**src/rtl/mem_arbiter_if.sv**
```systemverilog
// mem_arbiter_if: bundles the datapath-side request/response signals and the
// RAM-side strobes/status used by mem_arbiter.
//   slave  : arbiter view (takes requests + RAM status, drives loads/waits/strobes)
//   master : datapath + RAM model view (the mirror image)
// Signals: iREN/iaddr/iload/iwait (fetch port), dREN/dWEN/daddr/dstore/dload/dwait
// (data port), halt, ramREN/ramWEN/ramaddr/ramstore/ramload/ramstate (RAM), err.
interface mem_arbiter_if #(
  parameter int ADDR_W = 32,
  parameter int DATA_W = 32
);
  logic              iREN;
  logic [ADDR_W-1:0] iaddr;
  logic [DATA_W-1:0] iload;
  logic              iwait;
  logic              dREN;
  logic              dWEN;
  logic [ADDR_W-1:0] daddr;
  logic [DATA_W-1:0] dstore;
  logic [DATA_W-1:0] dload;
  logic              dwait;
  logic              halt;
  logic              ramREN;
  logic              ramWEN;
  logic [ADDR_W-1:0] ramaddr;
  logic [DATA_W-1:0] ramstore;
  logic [DATA_W-1:0] ramload;
  logic [1:0]        ramstate;
  logic              err;

  modport slave (
    input  iREN, iaddr, dREN, dWEN, daddr, dstore, halt, ramload, ramstate,
    output iload, iwait, dload, dwait, ramREN, ramWEN, ramaddr, ramstore, err
  );

  modport master (
    output iREN, iaddr, dREN, dWEN, daddr, dstore, halt, ramload, ramstate,
    input  iload, iwait, dload, dwait, ramREN, ramWEN, ramaddr, ramstore, err
  );
endinterface

```
**src/rtl/mem_arbiter.sv**
```systemverilog
// mem_arbiter: arbitrates instruction fetches and data reads/writes onto a
// single-ported, variable-latency RAM and stalls the datapath via iwait/dwait.
// Ports:
//   CLK        rising-edge clock
//   nRST       asynchronous active-low reset
//   bus        mem_arbiter_if.slave (fetch port, data port, halt, RAM side, err)
//   icount, dcount, stallcount  (only with MEM_STATS_EN) saturating counters
// Optional feature macro: MEM_STATS_EN.
module mem_arbiter #(
  parameter int ADDR_W  = 32,
  parameter int DATA_W  = 32,
  parameter int TIMEOUT = 255
) (
  input  logic         CLK,
  input  logic         nRST,
  mem_arbiter_if.slave bus
`ifdef MEM_STATS_EN
  ,
  output logic [31:0]  icount,
  output logic [31:0]  dcount,
  output logic [31:0]  stallcount
`endif
);
  localparam logic [1:0] S_IDLE  = 2'd0;
  localparam logic [1:0] S_DATA  = 2'd1;
  localparam logic [1:0] S_INSTR = 2'd2;

  localparam logic [1:0] RS_ACCESS = 2'd2;
  localparam logic [1:0] RS_ERROR  = 2'd3;

  localparam int            TW      = $clog2(TIMEOUT + 2);
  localparam logic [TW-1:0] TMO_LIM = TW'(TIMEOUT);

  logic [1:0]        r_state;
  logic              r_last_data;
  logic [TW-1:0]     r_tmo;
  logic              r_err;
  logic              r_ramREN;
  logic              r_ramWEN;
  logic [ADDR_W-1:0] r_ramaddr;
  logic [DATA_W-1:0] r_ramstore;
  logic [DATA_W-1:0] r_iload;
  logic [DATA_W-1:0] r_dload;

  logic              w_dreq;
  logic              w_ireq;
  logic              w_grant_d;
  logic              w_grant_i;
  logic              w_in_grant;
  logic              w_req_held;
  logic              w_done;
  logic              w_fail;
  logic              w_abort;
  logic              w_ddone;
  logic              w_idone;
  logic [DATA_W-1:0] w_load;

  always_comb begin
    w_dreq     = bus.dREN | bus.dWEN;
    w_ireq     = bus.iREN & ~bus.halt;
    // Both pending: grant whichever port did not complete last.
    w_grant_d  = w_dreq & (~w_ireq | ~r_last_data);
    w_grant_i  = w_ireq & (~w_dreq | r_last_data);
    w_in_grant = (r_state == S_DATA) | (r_state == S_INSTR);
    w_req_held = (r_state == S_DATA) ? w_dreq : bus.iREN;
    // Completion needs the request still present; a dropped request is an abort.
    w_done     = w_in_grant & w_req_held &
                 ((bus.ramstate == RS_ACCESS) | (bus.ramstate == RS_ERROR) | (r_tmo == TMO_LIM));
    w_fail     = w_done & (bus.ramstate != RS_ACCESS);
    w_abort    = w_in_grant & ~w_req_held;
    w_ddone    = w_done & (r_state == S_DATA);
    w_idone    = w_done & (r_state == S_INSTR);
    w_load     = w_fail ? '0 : bus.ramload;
  end

  assign bus.iwait    = ~w_idone;
  assign bus.dwait    = ~w_ddone;
  assign bus.iload    = w_idone ? w_load : r_iload;
  assign bus.dload    = (w_ddone & r_ramREN) ? w_load : r_dload;
  assign bus.ramREN   = r_ramREN;
  assign bus.ramWEN   = r_ramWEN;
  assign bus.ramaddr  = r_ramaddr;
  assign bus.ramstore = r_ramstore;
  assign bus.err      = r_err;

  always_ff @(posedge CLK or negedge nRST) begin
    if (!nRST) begin
      r_state     <= S_IDLE;
      r_last_data <= 1'b0;
      r_tmo       <= '0;
      r_err       <= 1'b0;
      r_ramREN    <= 1'b0;
      r_ramWEN    <= 1'b0;
      r_ramaddr   <= '0;
      r_ramstore  <= '0;
      r_iload     <= '0;
      r_dload     <= '0;
    end else begin
      case (r_state)
        S_IDLE: begin
          r_tmo <= '0;
          if (w_grant_d) begin
            r_state    <= S_DATA;
            r_ramaddr  <= bus.daddr;
            r_ramstore <= bus.dstore;
            // Write wins when both data strobes are raised together.
            r_ramWEN   <= bus.dWEN;
            r_ramREN   <= bus.dREN & ~bus.dWEN;
            if (bus.dREN & bus.dWEN) r_err <= 1'b1;
          end else if (w_grant_i) begin
            r_state   <= S_INSTR;
            r_ramaddr <= bus.iaddr;
            r_ramREN  <= 1'b1;
            r_ramWEN  <= 1'b0;
          end
        end
        S_DATA, S_INSTR: begin
          if (w_done || w_abort) begin
            r_state  <= S_IDLE;
            r_ramREN <= 1'b0;
            r_ramWEN <= 1'b0;
            r_tmo    <= '0;
          end else begin
            r_tmo <= r_tmo + TW'(1);
          end
          if (w_done) begin
            r_last_data <= (r_state == S_DATA);
            if (w_fail) r_err <= 1'b1;
          end
          if (w_idone) r_iload <= w_load;
          if (w_ddone && r_ramREN) r_dload <= w_load;
        end
        default: begin
          r_state  <= S_IDLE;
          r_ramREN <= 1'b0;
          r_ramWEN <= 1'b0;
          r_tmo    <= '0;
        end
      endcase
    end
  end

`ifdef MEM_STATS_EN
  logic [31:0] r_icount;
  logic [31:0] r_dcount;
  logic [31:0] r_stallcount;
  logic        w_stall;

  assign w_stall    = (w_dreq & ~w_ddone) | (bus.iREN & ~w_idone);
  assign icount     = r_icount;
  assign dcount     = r_dcount;
  assign stallcount = r_stallcount;

  always_ff @(posedge CLK or negedge nRST) begin
    if (!nRST) begin
      r_icount     <= '0;
      r_dcount     <= '0;
      r_stallcount <= '0;
    end else begin
      if (w_idone && (r_icount != '1))     r_icount     <= r_icount + 32'd1;
      if (w_ddone && (r_dcount != '1))     r_dcount     <= r_dcount + 32'd1;
      if (w_stall && (r_stallcount != '1)) r_stallcount <= r_stallcount + 32'd1;
    end
  end
`endif
endmodule

```
**src/flat_wrapper.sv**
```systemverilog
// flat-port wrapper written by rule: the top's interface ports become plain ports
module mem_arbiter_flat 
#(
  parameter int ADDR_W  = 32,
  parameter int DATA_W  = 32,
  parameter int TIMEOUT = 255
)
  (CLK, nRST, bus_iREN, bus_iaddr, bus_dREN, bus_dWEN, bus_daddr, bus_dstore, bus_halt, bus_ramload, bus_ramstate, bus_iload, bus_iwait, bus_dload, bus_dwait, bus_ramREN, bus_ramWEN, bus_ramaddr, bus_ramstore, bus_err);
  mem_arbiter_if #(.ADDR_W(ADDR_W), .DATA_W(DATA_W)) bus_i ();
  input  logic CLK;
  input  logic nRST;
  input wire logic [$bits(bus_i.iREN)-1:0] bus_iREN;
  input wire logic [$bits(bus_i.iaddr)-1:0] bus_iaddr;
  input wire logic [$bits(bus_i.dREN)-1:0] bus_dREN;
  input wire logic [$bits(bus_i.dWEN)-1:0] bus_dWEN;
  input wire logic [$bits(bus_i.daddr)-1:0] bus_daddr;
  input wire logic [$bits(bus_i.dstore)-1:0] bus_dstore;
  input wire logic [$bits(bus_i.halt)-1:0] bus_halt;
  input wire logic [$bits(bus_i.ramload)-1:0] bus_ramload;
  input wire logic [$bits(bus_i.ramstate)-1:0] bus_ramstate;
  output wire logic [$bits(bus_i.iload)-1:0] bus_iload;
  output wire logic [$bits(bus_i.iwait)-1:0] bus_iwait;
  output wire logic [$bits(bus_i.dload)-1:0] bus_dload;
  output wire logic [$bits(bus_i.dwait)-1:0] bus_dwait;
  output wire logic [$bits(bus_i.ramREN)-1:0] bus_ramREN;
  output wire logic [$bits(bus_i.ramWEN)-1:0] bus_ramWEN;
  output wire logic [$bits(bus_i.ramaddr)-1:0] bus_ramaddr;
  output wire logic [$bits(bus_i.ramstore)-1:0] bus_ramstore;
  output wire logic [$bits(bus_i.err)-1:0] bus_err;
  assign bus_i.iREN = bus_iREN;
  assign bus_i.iaddr = bus_iaddr;
  assign bus_i.dREN = bus_dREN;
  assign bus_i.dWEN = bus_dWEN;
  assign bus_i.daddr = bus_daddr;
  assign bus_i.dstore = bus_dstore;
  assign bus_i.halt = bus_halt;
  assign bus_i.ramload = bus_ramload;
  assign bus_i.ramstate = bus_ramstate;
  assign bus_iload = bus_i.iload;
  assign bus_iwait = bus_i.iwait;
  assign bus_dload = bus_i.dload;
  assign bus_dwait = bus_i.dwait;
  assign bus_ramREN = bus_i.ramREN;
  assign bus_ramWEN = bus_i.ramWEN;
  assign bus_ramaddr = bus_i.ramaddr;
  assign bus_ramstore = bus_i.ramstore;
  assign bus_err = bus_i.err;
  mem_arbiter #(.ADDR_W(ADDR_W), .DATA_W(DATA_W), .TIMEOUT(TIMEOUT)) u_core (.CLK(CLK), .nRST(nRST), .bus(bus_i));
endmodule
```
**config.mk**
```make
export PLATFORM = asap7
export DESIGN_NAME = mem_arbiter_flat
export DESIGN_NICKNAME = d
export VERILOG_FILES = /design/src/rtl/mem_arbiter_if.sv /design/src/rtl/mem_arbiter.sv /design/src/flat_wrapper.sv
export SDC_FILE = /design/constraint.sdc
export NUM_CORES = 1
export LEC_CHECK = 0
export CAP_MARGIN = 30
export CORE_ASPECT_RATIO = 1.1
export CORE_UTILIZATION = 40
export CORNER = BC
export DETAILED_ROUTE_END_ITERATION = 6
export DONT_BUFFER_PORTS = 1
export PLACE_DENSITY = 0.61
export SKIP_CTS_REPAIR_TIMING = 1
export SYNTH_ARGS = -nofsm -noshare
export SYNTH_HDL_FRONTEND = slang
export SYNTH_SLANG_ARGS = --single-unit
```
**constraint.sdc**
```tcl
# times in ps, capacitances in fF
create_clock -name CLK -period 270 [get_ports CLK]
set_clock_uncertainty 15 [all_clocks]
set_input_delay 13.5 -clock CLK [delete_from_list [all_inputs] [get_ports CLK]]
set_output_delay 13.5 -clock CLK [all_outputs]
set_load 1 [all_outputs]
```
=== After elaboration in Yosys (flattened, before gate mapping) ===
Cells that the tools add are included.

* Bits in latches: 0
* Bits in registers: 143
* RAM bits: 0
* Memories: 0
* Bits in read-only memories: 0

* Bitwise operators: 26
* Equality and inequality tests: 12
* Div/mod/pow operators: 0
* Order comparisons: 0
* Shift-type cells: 0
* Multiply operators: 0
* Mux-type cells: 24
* Add/subtract/negate cells: 1
* Reductions and logical operators: 12

{| class="wikitable"
|+ Operator list
! operator !! count
|-
| $mux 32 || 5
|-
| $mux 9 || 2
|-
| $and 1x1->1 || 12
|-
| $mux 1 || 10
|-
| $ne 2x1->1 const B || 5
|-
| $reduce_and 2->1 || 5
|-
| $add 9x1->9 const B || 1
|-
| $eq 9x8->1 const B || 1
|-
| $not 1->1 || 8
|-
| $eq 2x2->1 const B || 3
|-
| $mux 2 || 3
|-
| $or 1x1->1 || 6
|-
| $pmux 1 s2 || 3
|-
| $reduce_and 5->1 || 1
|-
| $pmux 2 s2 || 1
|-
| $reduce_bool 2->1 || 2
|-
| $ne 3x1->1 const B || 1
|-
| $eq 2x1->1 const B || 1
|-
| $logic_not 2->1 || 1
|-
| $ne 2x2->1 const B || 1
|-
| $reduce_or 2->1 || 1
|-
| $logic_and 1x1->1 || 1
|-
| $logic_or 1x1->1 || 1
|}

=== Longest topological paths before layout ===
Gate-level depths: netlist (run 1).

* Depth in word-level cells: 8
* Depth in mapped cells: 7
* Mapped depth without buffers: 4

=== Least setup slack after synthesis (run 1) ===
No wires, ideal clock.

* Path kind: register -> output
* Start: reg u_core.r_tmo[0]
* End: out bus_dload[22]
* Path slack: 23.1 ps
* Data arrival time: 218.4 ps
* Required time: 241.5 ps
* Cell stages (with the launch flop): 7
* Buffers on the path: 2
* Path through: DFFASRHQNx1 OR5x2 OR5x1 AO22x2 BUFx6f BUFx6f AO32x1

* Longest elaborated chain between the ends: 6

{| class="wikitable"
|+ RTL lines
! item !! line !! source
|-
| start: declaration || mem_arbiter.sv:36 || <nowiki>logic [TW-1:0] r_tmo;</nowiki>
|-
| start signal: assignment || mem_arbiter.sv:124 || <nowiki>r_tmo <= r_tmo + TW'(1);</nowiki>
|-
| $eq 9x8->1 (*) || mem_arbiter.sv:68 || <nowiki>((bus.ramstate == RS_ACCESS) | (bus.ramstate == RS_ERROR) | (r_tmo == TMO_LIM));</nowiki>
|-
| $or 1x1->1 (*) || mem_arbiter.sv:68 ||
|-
| $and 1x1->1 (*) || mem_arbiter.sv:67 || <nowiki>w_done = w_in_grant & w_req_held &</nowiki>
|-
| $and 1x1->1, on equally long branches || mem_arbiter.sv:69, mem_arbiter.sv:71 ||
|-
| $mux 32 / $and 1x1->1 (equally long branches) || mem_arbiter.sv:73, mem_arbiter.sv:79 ||
|-
| $mux 32 (*) || mem_arbiter.sv:79 || <nowiki>assign bus.dload = (w_ddone & r_ramREN) ? w_load : r_dload;</nowiki>
|-
| end: declaration || flat_wrapper.sv:23 || <nowiki>output wire logic [$bits(bus_i.dload)-1:0] bus_dload;</nowiki>
|}

Every way passes the cells marked *; elsewhere a longest branch is shown, timed or not.

=== Worst setup path after layout (run 1) ===
* Start: reg u_core.r_tmo[0]
* End: out bus_dload[3]

Same word-level chain as after synthesis.

==> flow_metrics.env, run 1 <==
export IMPL_final_setup_viol_count=66
export IMPL_drive_above_1_share=0.3555
export IMPL_antennaDiodeCount=0
export IMPL_numPortBuffers=0
export IMPL_number_of_global_route_vias_before_repair=7422
export IMPL_grt_busiest_layer="M2"
export IMPL_post_synth_num_cell_types=29
export IMPL_synth_top_area_share=0.4794
export IMPL_synth_ff_latch_count=143
export IMPL_worstSetupEndpointType="output pin"
export IMPL_ys_seq_area_frac=0.4794
export IMPL_layout_worst_path_cycle_share=1.139
export IMPL_worst_slew_margin_rel=0.2285
export IMPL_crit_path_max_fanout=23
export IMPL_critPathKind="reg2out"
export IMPL_netlist_top_cell_by_area="DFFASRHQNx1_ASAP7_75t_R"
export IMPL_die_h_um=19.63
export IMPL_top_level_ports=269
export IMPL_violations="hold timing, setup timing"
export IMPL_gr_m4_demand_resource=0.06159
export IMPL_cts_root_buf="BUFx4_ASAP7_75t_R"
export IMPL_floorplan_rows=65
export IMPL_leakage_nw=66.71
export IMPL_area_growth_syn_to_layout_pct=25.30
export IMPL_detail_route_iter0_violations=303
export IMPL_drtPass1Iterations=5
export IMPL_yosys_warnings=1
export IMPL_synthCells=784
export IMPL_preCtsSetupSlack_ps=17.03
export IMPL_clock_transition_at_path_regs_ps=11
export IMPL_run_status="complete, but fails checks"
export IMPL_cts_tree="built"
export IMPL_layoutNonFillerInstCount=1258
export IMPL_die_width_um=18.03
export IMPL_report_final_slew_viol_count=0
export IMPL_global_route_wire_length_before_repair_um=4235
export IMPL_number_of_clock_sinks=143
export IMPL_floorplan_die_area_um2=354.0
export IMPL_final_hold_viol_count=143
export IMPL_remaining_design_rule_violation_count=0
export IMPL_grt_total_usage=0.09510
export IMPL_clock_latency_ps=62
export IMPL_tritoncts_num_buffers=17
export IMPL_filler_cell_count=1374
export IMPL_max_cap_violations=0
export IMPL_core_region_area_um2=280.5
export IMPL_rsz0062_at_grt="yes"
export IMPL_antenna_violating_nets_post_route=0
export IMPL_pwr_density_cell_nw_per_um2=29130
export IMPL_place_congestion=0.5573
export IMPL_mostFrequentLayoutCell="BUFx2_ASAP7_75t_R"
export IMPL_min_period_ps=307.4
export IMPL_ir_worst_vdd_v=0.008065
export IMPL_floorplan_initialDensity=0.4031
export IMPL_mappedNetlistArea_um2=113.1
export IMPL_max_clk_rate_ghz=3.253
export IMPL_finalWorstSetupSlack_ps=-37.41
export IMPL_wirelength_um=3169
export IMPL_cts_max_path_buffers=2
export IMPL_synthesis_area_per_instance_um2=0.1442
export IMPL_hold_ws_ps=-46.78
export IMPL_grt_max_degree=144
export IMPL_gr_usage_m2=0.1955
export IMPL_required_ps=242
export IMPL_routed_via_count=9393
export IMPL_grtUsagem3=0.1740
export IMPL_cts_htree_levels=4
export IMPL_finish_net_count=1252
export IMPL_post_drt_wl_per_cell_um=2.519
export IMPL_critical_path_startpoint_type="flip-flop"
export IMPL_dp_hpwl_um=2012
export IMPL_global_route_overflow_total=0
export IMPL_ranking_of_synthesized_cells_by_area="DFFASRHQNx1_ASAP7_75t_R 48%, AO32x1_ASAP7_75t_R 10%, OA31x2_ASAP7_75t_R 6.4%, AND2x2_ASAP7_75t_R 5.4%, INVx1_ASAP7_75t_R 5.4%"
export IMPL_cp_data_arrival_time_ps=279
export IMPL_final_cell_mix="212 x BUFx2_ASAP7_75t_R, 143 x DFFASRHQNx1_ASAP7_75t_R, 143 x TIEHIx1_ASAP7_75t_R, 140 x INVx1_ASAP7_75t_R, 101 x AO32x1_ASAP7_75t_R"
export IMPL_transition_at_the_pin_with_the_smallest_max_transition_slack_ps=246.9
export IMPL_route_detailed_vias_per_inst=7.467
export IMPL_class_of_the_worst_hold_path="in2reg"
export IMPL_dpl_cell_count=1001
==> synth_stat cells <==
| master | instances |
|---|---|
| AND5x1_ASAP7_75t_R | 32 |
| AO22x2_ASAP7_75t_R | 1 |
| OR4x2_ASAP7_75t_R | 1 |
| AO22x1_ASAP7_75t_R | 1 |
| OA211x2_ASAP7_75t_R | 1 |
| AO221x1_ASAP7_75t_R | 2 |
| NAND2x1_ASAP7_75t_R | 12 |
| AND2x2_ASAP7_75t_R | 70 |
| BUFx3_ASAP7_75t_R | 6 |
| DFFASRHQNx1_ASAP7_75t_R | 143 |
| OAI21x1_ASAP7_75t_R | 2 |
| XOR2x2_ASAP7_75t_R | 1 |
| BUFx2_ASAP7_75t_R | 65 |
| AND4x1_ASAP7_75t_R | 33 |
| NOR2x1_ASAP7_75t_R | 1 |
| BUFx6f_ASAP7_75t_R | 11 |
| OR2x2_ASAP7_75t_R | 5 |
| AO32x1_ASAP7_75t_R | 101 |
| NAND2x2_ASAP7_75t_R | 1 |
| AO21x1_ASAP7_75t_R | 68 |
| OR3x1_ASAP7_75t_R | 6 |
| OR5x2_ASAP7_75t_R | 1 |
| TIEHIx1_ASAP7_75t_R | 1 |
| OR5x1_ASAP7_75t_R | 1 |
| OA21x2_ASAP7_75t_R | 1 |
| INVx1_ASAP7_75t_R | 140 |
| OA31x2_ASAP7_75t_R | 33 |
| AND3x1_ASAP7_75t_R | 43 |
| OR4x1_ASAP7_75t_R | 1 |
==> final timing paths <==
| path | depth (start not counted) | start | slack, ps | end |
|---|---|---|---|---|
| setup reg to reg | 6 | u_core.r_tmo[0] | 7 | u_core.r_iload[6] |
| max in group asynchronous | 8 | nRST | 110 | u_core.r_iload[22] |
| hold reg to reg | 2 | u_core.r_iload[29] | 31 | u_core.r_iload[29] |
| min in group asynchronous | 7 | nRST | 7 | u_core.r_iload[28] |
| hold / removal | 2 | bus_ramload[24] | -47 | u_core.r_iload[24] |
| setup / recovery | 5 | u_core.r_tmo[0] | -37 | bus_dload[3] |
==> critical path, cell delays in order (launching register included) <==
cell and delay [ps]:
DFFASRHQNx1_ASAP7_75t_R 43, OR5x2_ASAP7_75t_R 46, OR5x1_ASAP7_75t_R 36, AO22x2_ASAP7_75t_R 33
BUFx6f_ASAP7_75t_R 22, AO32x1_ASAP7_75t_R 30
==> registers in the layout, indices dropped and copies added, names as in the netlist <==
| name | flops |
|---|---|
| u_core.bus.err | 1 |
| u_core.bus.ramREN | 1 |
| u_core.bus.ramWEN | 1 |
| u_core.bus.ramaddr | 32 |
| u_core.bus.ramstore | 32 |
| u_core.r_dload | 32 |
| u_core.r_iload | 32 |
| u_core.r_last_data | 1 |
| u_core.r_state | 2 |
| u_core.r_tmo | 9 |
==> report_power, final <==
group          switching [mW]  internal [mW]  leakage (nW)  total [mW]
Clock                   0.329          0.481          4.72       0.810
Sequential              0.114           1.29          16.3        1.41
Combinational           0.971          0.936          45.7        1.91
Total                    1.41           2.71          66.7        4.13
==> final cells by class <==
| class | count | area [um2] | area share |
|---|---|---|---|
| Sequential cell | 143 | 54.21 | 0.3826 |
| Multi-Input combinational cell | 418 | 45.85 | 0.3237 |
| Timing Repair Buffer | 253 | 20.28 | 0.1432 |
| Tie cell | 143 | 6.255 | 0.04415 |
| Inverter | 140 | 6.124 | 0.04322 |
| Clock buffer | 24 | 4.564 | 0.03221 |
| Tap cell | 130 | 3.791 | 0.02676 |
| Clock inverter | 7 | 0.5978 | 0.004219 |
==> per-stage QoR <==
stage               hold WS [ps]  area, um2  power [mW]  utilization  TNS, ps
floorplan                 -18.40      119.3       2.793            -        0
global placement          -10.39      118.9       2.934       0.4239        0
detailed placement        -12.39      118.9       2.942       0.4239        0
CTS                       -86.05      124.1       3.750       0.4423    -3102
global route              -51.32      141.7       4.262       0.5050    -2707
finish                    -46.78      141.7       4.126       0.5050    -2194
==> layer usage <==
metal	wire length, um	vias to the layer above	part of all wire
M1	-	3333	-
M2	975	5038	0.31
M3	1540	862	0.49
M4	497	160	0.16
M5	155	0	0.049
M6	0	0	0
M7	0	-	0
==> kinds of logic after synthesis <==
logic type / after synthesis / synth area share
compound gates: 210 / 0.2297
other cells: 1 / 0.0003868
buf+inv: 222 / 0.1149
simple gates: 207 / 0.1742
xor+xnor: 1 / 0.001418
flops: 143 / 0.4794
Note: power is estimated with default switching activity, not from simulation.
==> inputs of run 2 (changes only) <==
==> constraint.sdc (replaced) <==
# times in ps, capacitances in fF
create_clock -name CLK -period 270 [get_ports CLK]
set_clock_uncertainty 15 [all_clocks]
set_input_delay 13.5 -clock CLK [delete_from_list [all_inputs] [get_ports CLK]]
set_output_delay 13.5 -clock CLK [all_outputs]
set_load 2 [all_outputs]
==> flow_metrics.env, run 2 (synthesis results as in run 1) <==
export IMPL_wirelength_um=3107
export IMPL_pwr_density_cell_nw_per_um2=28570
export IMPL_required_ps=242
export IMPL_ir_worst_vdd_v=0.008020
export IMPL_number_of_clock_sinks=143
export IMPL_finalWorstSetupSlack_ps=-49.40
export IMPL_place_congestion=0.5586
export IMPL_fin_total_pwr_mw=4.056
export IMPL_mostFrequentLayoutCell="BUFx2_ASAP7_75t_R"
export IMPL_floorplan_rows=65
export IMPL_die_h_um=19.63
export IMPL_global_route_overflow_total=0
export IMPL_drtPass1Iterations=4
export IMPL_violations="hold timing, setup timing"
export IMPL_report_final_slew_viol_count=0
export IMPL_final_hold_viol_count=143
export IMPL_clock_latency_ps=63
export IMPL_class_of_the_worst_hold_path="in2reg"
export IMPL_run_status="complete, but fails checks"
export IMPL_worstSetupEndpointType="output pin"
export IMPL_crit_path_max_fanout=41
export IMPL_worst_slew_margin_rel=0.03299
export IMPL_cts_root_buf="BUFx4_ASAP7_75t_R"
export IMPL_min_to="u_core.bus.ramaddr[15]"
export IMPL_min_period_ps=319.4
export IMPL_clock_transition_at_path_regs_ps=13
export IMPL_r2r_cells=10
export IMPL_r2r_slack_ps=-7
export IMPL_post_drt_wl_per_cell_um=2.464
export IMPL_final_util=0.5062
export IMPL_grt_total_usage=0.09634
export IMPL_preCtsSetupSlack_ps=19.09
export IMPL_numPortBuffers=0
export IMPL_transition_at_the_pin_with_the_smallest_max_transition_slack_ps=309.4
export IMPL_leakage_nw=66.77
export IMPL_area_growth_syn_to_layout_pct=25.58
export IMPL_finish_net_count=1255
export IMPL_dpl_cell_count=1001
export IMPL_max_clk_rate_ghz=3.131
export IMPL_filler_cell_count=1464
export IMPL_regToRegEndpoint="u_core.r_iload[0]"
export IMPL_global_route_wire_length_before_repair_um=4309
export IMPL_layoutNonFillerInstCount=1261
export IMPL_final_setup_viol_count=69
export IMPL_number_of_global_route_vias_before_repair=7527
export IMPL_die_width_um=18.03
export IMPL_worstSetupStartpoint="u_core.r_tmo[3]"
export IMPL_floorplan_initialDensity=0.4031
export IMPL_route_detailed_vias_per_inst=7.476
export IMPL_tritoncts_num_buffers=17
export IMPL_critical_path_startpoint_type="flip-flop"
export IMPL_final_cell_mix="212 x BUFx2_ASAP7_75t_R, 143 x DFFASRHQNx1_ASAP7_75t_R, 143 x TIEHIx1_ASAP7_75t_R, 140 x INVx1_ASAP7_75t_R, 101 x AO32x1_ASAP7_75t_R"
export IMPL_cp_data_arrival_time_ps=291
export IMPL_detail_route_iter0_violations=409
export IMPL_hold_ws_ps=-49.81
export IMPL_grt_max_degree=144
export IMPL_layout_worst_path_cycle_share=1.183
export IMPL_critPathKind="reg2out"
export IMPL_cts_max_path_buffers=2
export IMPL_whs_path_depth=2
export IMPL_rsz0062_at_grt="yes"
export IMPL_drive_above_1_share=0.3563
export IMPL_routed_via_count=9427
export IMPL_floorplan_die_area_um2=354.0
export IMPL_max_cap_violations=0
export IMPL_cts_htree_levels=4
export IMPL_r2r_start="u_core.r_tmo[3]"
export IMPL_remaining_design_rule_violation_count=0
export IMPL_cts_tree="built"
export IMPL_antennaDiodeCount=0
export IMPL_dp_hpwl_um=1988
export IMPL_antenna_violating_nets_post_route=0
export IMPL_top_level_ports=269
export IMPL_core_region_area_um2=280.5
export IMPL_worstHoldStart="bus_daddr[15]"
[run 2: worst max-delay path by stage]
stage / to / depth (start not counted) / slack [ps]
after global placement: bus_iload[20] / 5 / 20
final: bus_dload[15] / 6 / -49
after floorplan: u_core.r_dload[22] / 6 / 20
after CTS: bus_iload[20] / 5 / -51
after global routing: bus_dload[15] / 6 / -58
after detailed placement: bus_iload[16] / 5 / 19
[run 2: cell type report]
cell class	count	area, um2	area share
sequential	143	54.21	0.3818
multi-input combinational	418	45.84	0.3228
timing repair buffer	256	20.83	0.1467
tie	143	6.255	0.04405
inverter	140	6.124	0.04313
clock buffer	23	4.272	0.03009
tap	130	3.791	0.02670
clock inverter	8	0.6707	0.004723
[run 2: worst max-delay path: stages, from the launching register on]
cell and delay [ps]:
DFFASRHQNx1_ASAP7_75t_R 46, OR5x2_ASAP7_75t_R 40, OR4x2_ASAP7_75t_R 38, BUFx3_ASAP7_75t_R 18, NAND2x2_ASAP7_75t_R 14, BUFx12f_ASAP7_75t_R 19, AO32x1_ASAP7_75t_R 34
[run 2: routing by layer]
metal | routed length [um] | global-route usage | vias up
M7 | 0 | 0 | -
M6 | 0 | 0 | 0
M4 | 463 | 0.06237 | 155
M2 | 1012 | 0.2002 | 5104
M3 | 1481 | 0.1744 | 829
M1 | - | - | 3339
M5 | 150 | 0.04258 | 0
[run 2: power breakdown]
part / internal, mW / total (mW) / switching (mW)
Clock: 0.450 / 0.779 / 0.329
Sequential: 1.29 / 1.41 / 0.114
Combinational: 0.798 / 1.87 / 1.07
[run 2: per-stage QoR]
step           TNS, ps  area [um2]
2_1_floorplan        0       119.3
3_3_place_gp         0       118.8
3_5_place_dp         0       118.8
4_1_cts          -3017       123.7
5_1_grt          -3069       142.0
6_report         -2373       142.0
==> inputs of run 3 (changes only) <==
--- a/config.mk
+++ b/config.mk
@@ -5,13 +5,14 @@
 export SDC_FILE = /design/constraint.sdc
 export NUM_CORES = 1
 export LEC_CHECK = 0
+export ABC_CLOCK_PERIOD_IN_PS = 270
 export CAP_MARGIN = 30
 export CORE_ASPECT_RATIO = 1.1
-export CORE_UTILIZATION = 40
+export CORE_UTILIZATION = 49
 export CORNER = BC
 export DETAILED_ROUTE_END_ITERATION = 6
 export DONT_BUFFER_PORTS = 1
-export PLACE_DENSITY = 0.61
+export PLACE_DENSITY = 0.7
 export SKIP_CTS_REPAIR_TIMING = 1
 export SYNTH_ARGS = -nofsm -noshare
 export SYNTH_HDL_FRONTEND = slang
==> flow_metrics.env, run 3 (synthesis results as in run 1) <==
export IMPL_run_status="complete, but fails checks"
export IMPL_violations="hold timing, slew limit, setup timing"
export IMPL_numPortBuffers=0
export IMPL_fin_total_pwr_mw=4.265
export IMPL_layout_worst_path_cycle_share=1.163
export IMPL_remaining_design_rule_violation_count=0
export IMPL_cts_max_path_buffers=2
export IMPL_report_final_slew_viol_count=17
export IMPL_min_to="u_core.r_iload[13]"
export IMPL_clock_latency_ps=62
export IMPL_max_cap_violations=0
export IMPL_routed_via_count=9513
export IMPL_floorplan_initialDensity=0.5008
export IMPL_place_congestion=0.5796
export IMPL_dpl_cell_count=988
export IMPL_worstSetupStartpoint="u_core.r_tmo[0]"
export IMPL_wl_m4_um=507
export IMPL_worst_slew_margin_rel=-0.03404
export IMPL_grt_max_degree=144
export IMPL_drive_above_1_share=0.3517
export IMPL_drtPass1Iterations=4
export IMPL_cts_root_buf="BUFx4_ASAP7_75t_R"
export IMPL_detail_route_iter0_violations=294
export IMPL_transition_at_the_pin_with_the_smallest_max_transition_slack_ps=330.9
export IMPL_die_h_um=17.93
export IMPL_final_hold_viol_count=151
export IMPL_hold_ws_ps=-45.86
export IMPL_class_of_the_worst_hold_path="in2reg"
export IMPL_route_detailed_vias_per_inst=7.659
export IMPL_global_route_wire_length_before_repair_um=4120
export IMPL_detail_route_wirelength_m2_um=899
export IMPL_r2r_slack_ps=8
export IMPL_cts_tree="built"
export IMPL_mostFrequentLayoutCell="BUFx2_ASAP7_75t_R"
export IMPL_r2r_cells=6
export IMPL_grt_total_usage=0.1109
export IMPL_dr_wl_m3_um=1504
export IMPL_cp_data_arrival_time_ps=285
export IMPL_wirelength_um=3102
export IMPL_number_of_clock_sinks=143
export IMPL_crit_path_max_fanout=25
export IMPL_max_clk_rate_ghz=3.185
export IMPL_regToRegEndpoint="u_core.r_iload[19]"
export IMPL_worstSetupEndpointType="output pin"
export IMPL_finish_net_count=1249
export IMPL_dp_hpwl_um=1948
export IMPL_antennaDiodeCount=0
export IMPL_critical_path_startpoint_type="flip-flop"
export IMPL_rsz0062_at_grt="yes"
export IMPL_ir_worst_vdd_v=0.008747
export IMPL_area_growth_syn_to_layout_pct=24.62
export IMPL_pwr_density_cell_nw_per_um2=30270
export IMPL_worstHoldStart="bus_ramload[13]"
export IMPL_finalWorstSetupSlack_ps=-43.94
export IMPL_cp_top_family="simple AND/OR/NAND/NOR gates"
export IMPL_crit_path_max_cell_delay_ps=46
export IMPL_leakage_nw=65.68
export IMPL_whs_path_depth=2
export IMPL_die_width_um=16.48
export IMPL_worstPathBufferInverterCount=1
export IMPL_final_setup_viol_count=66
export IMPL_clock_transition_at_path_regs_ps=13
export IMPL_r2r_start="u_core.r_tmo[0]"
export IMPL_cells_along_the_critical_path="OR5x2 -> OR5x1 -> AO22x2 -> BUFx12f -> AO32x1"
export IMPL_number_of_global_route_vias_before_repair=7354
export IMPL_top_level_ports=269
export IMPL_core_region_area_um2=225.8
export IMPL_critical_path_cell_count=5
export IMPL_worst_path_max_delay_cell="OR5x2_ASAP7_75t_R"
export IMPL_required_ps=242
export IMPL_floorplan_rows=58
export IMPL_final_cell_mix="207 x BUFx2_ASAP7_75t_R, 143 x DFFASRHQNx1_ASAP7_75t_R, 143 x TIEHIx1_ASAP7_75t_R, 140 x INVx1_ASAP7_75t_R, 101 x AO32x1_ASAP7_75t_R"
export IMPL_min_period_ps=313.9
export IMPL_cts_htree_levels=4
export IMPL_floorplan_die_area_um2=295.6
export IMPL_global_route_overflow_total=0
export IMPL_tritoncts_num_buffers=17
export IMPL_critPathKind="reg2out"
export IMPL_post_drt_wl_per_cell_um=2.498
export IMPL_preCtsSetupSlack_ps=10.15
export IMPL_layoutNonFillerInstCount=1242
export IMPL_antenna_violating_nets_post_route=0
-- run 3: cell types whose count changed in the layout (fill, tap and decap cells not counted), sizes merged --
| cell | delta |
|---|---|
| BUF | -9 |
| NAND2 | +1 |
| INV | +2 |
| AO22 | +1 |
-- run 3: layout make-up --
| cell class | count | area [um2] |
|---|---|---|
| Fill cell | 1108 | 84.88 |
| Sequential cell | 143 | 54.21 |
| Multi-Input combinational cell | 420 | 46.06 |
| Timing Repair Buffer | 248 | 19.73 |
| Tie cell | 143 | 6.255 |
| Inverter | 140 | 6.124 |
| Clock buffer | 22 | 4.257 |
| Tap cell | 116 | 3.383 |
| Clock inverter | 10 | 0.8894 |
-- run 3: how the worst max path moves through the flow --
stage	slack, ps	to
2_1_floorplan	20	u_core.r_dload[22]
3_3_place_gp	10	u_core.r_dload[20]
3_5_place_dp	10	u_core.r_dload[6]
4_1_cts	-56	bus_dload[6]
5_1_grt	-50	bus_dload[20]
6_report	-44	bus_dload[20]
-- run 3: report_power, final --
part | switching (mW) | total (mW) | internal (mW)
registers | 0.117 | 1.41 | 1.29
clock network | 0.344 | 0.803 | 0.459
logic | 1.11 | 2.05 | 0.938
-- run 3: through the flow --
| stage | hold slack (ps) | util | cell area (um2) | TNS, ps |
|---|---|---|---|---|
| floorplan | -18.40 | - | 119.3 | 0 |
| CTS | -83.63 | 0.5483 | 123.8 | -3505 |
| global route | -48.25 | 0.6240 | 140.9 | -2817 |
| global placement | -10.52 | 0.5255 | 118.7 | 0 |
| detailed placement | -10.37 | 0.5255 | 118.7 | 0 |
| finish | -45.86 | 0.6240 | 140.9 | -2404 |
-- run 3: layer usage --
metal,vias to the layer above,GRT usage,part of all wire
M1,3332,-,-
M2,4998,0.2339,0.29
M3,998,0.2014,0.48
M4,183,0.06777,0.16
M5,2,0.05133,0.062
M6,0,0,0
M7,-,0,0
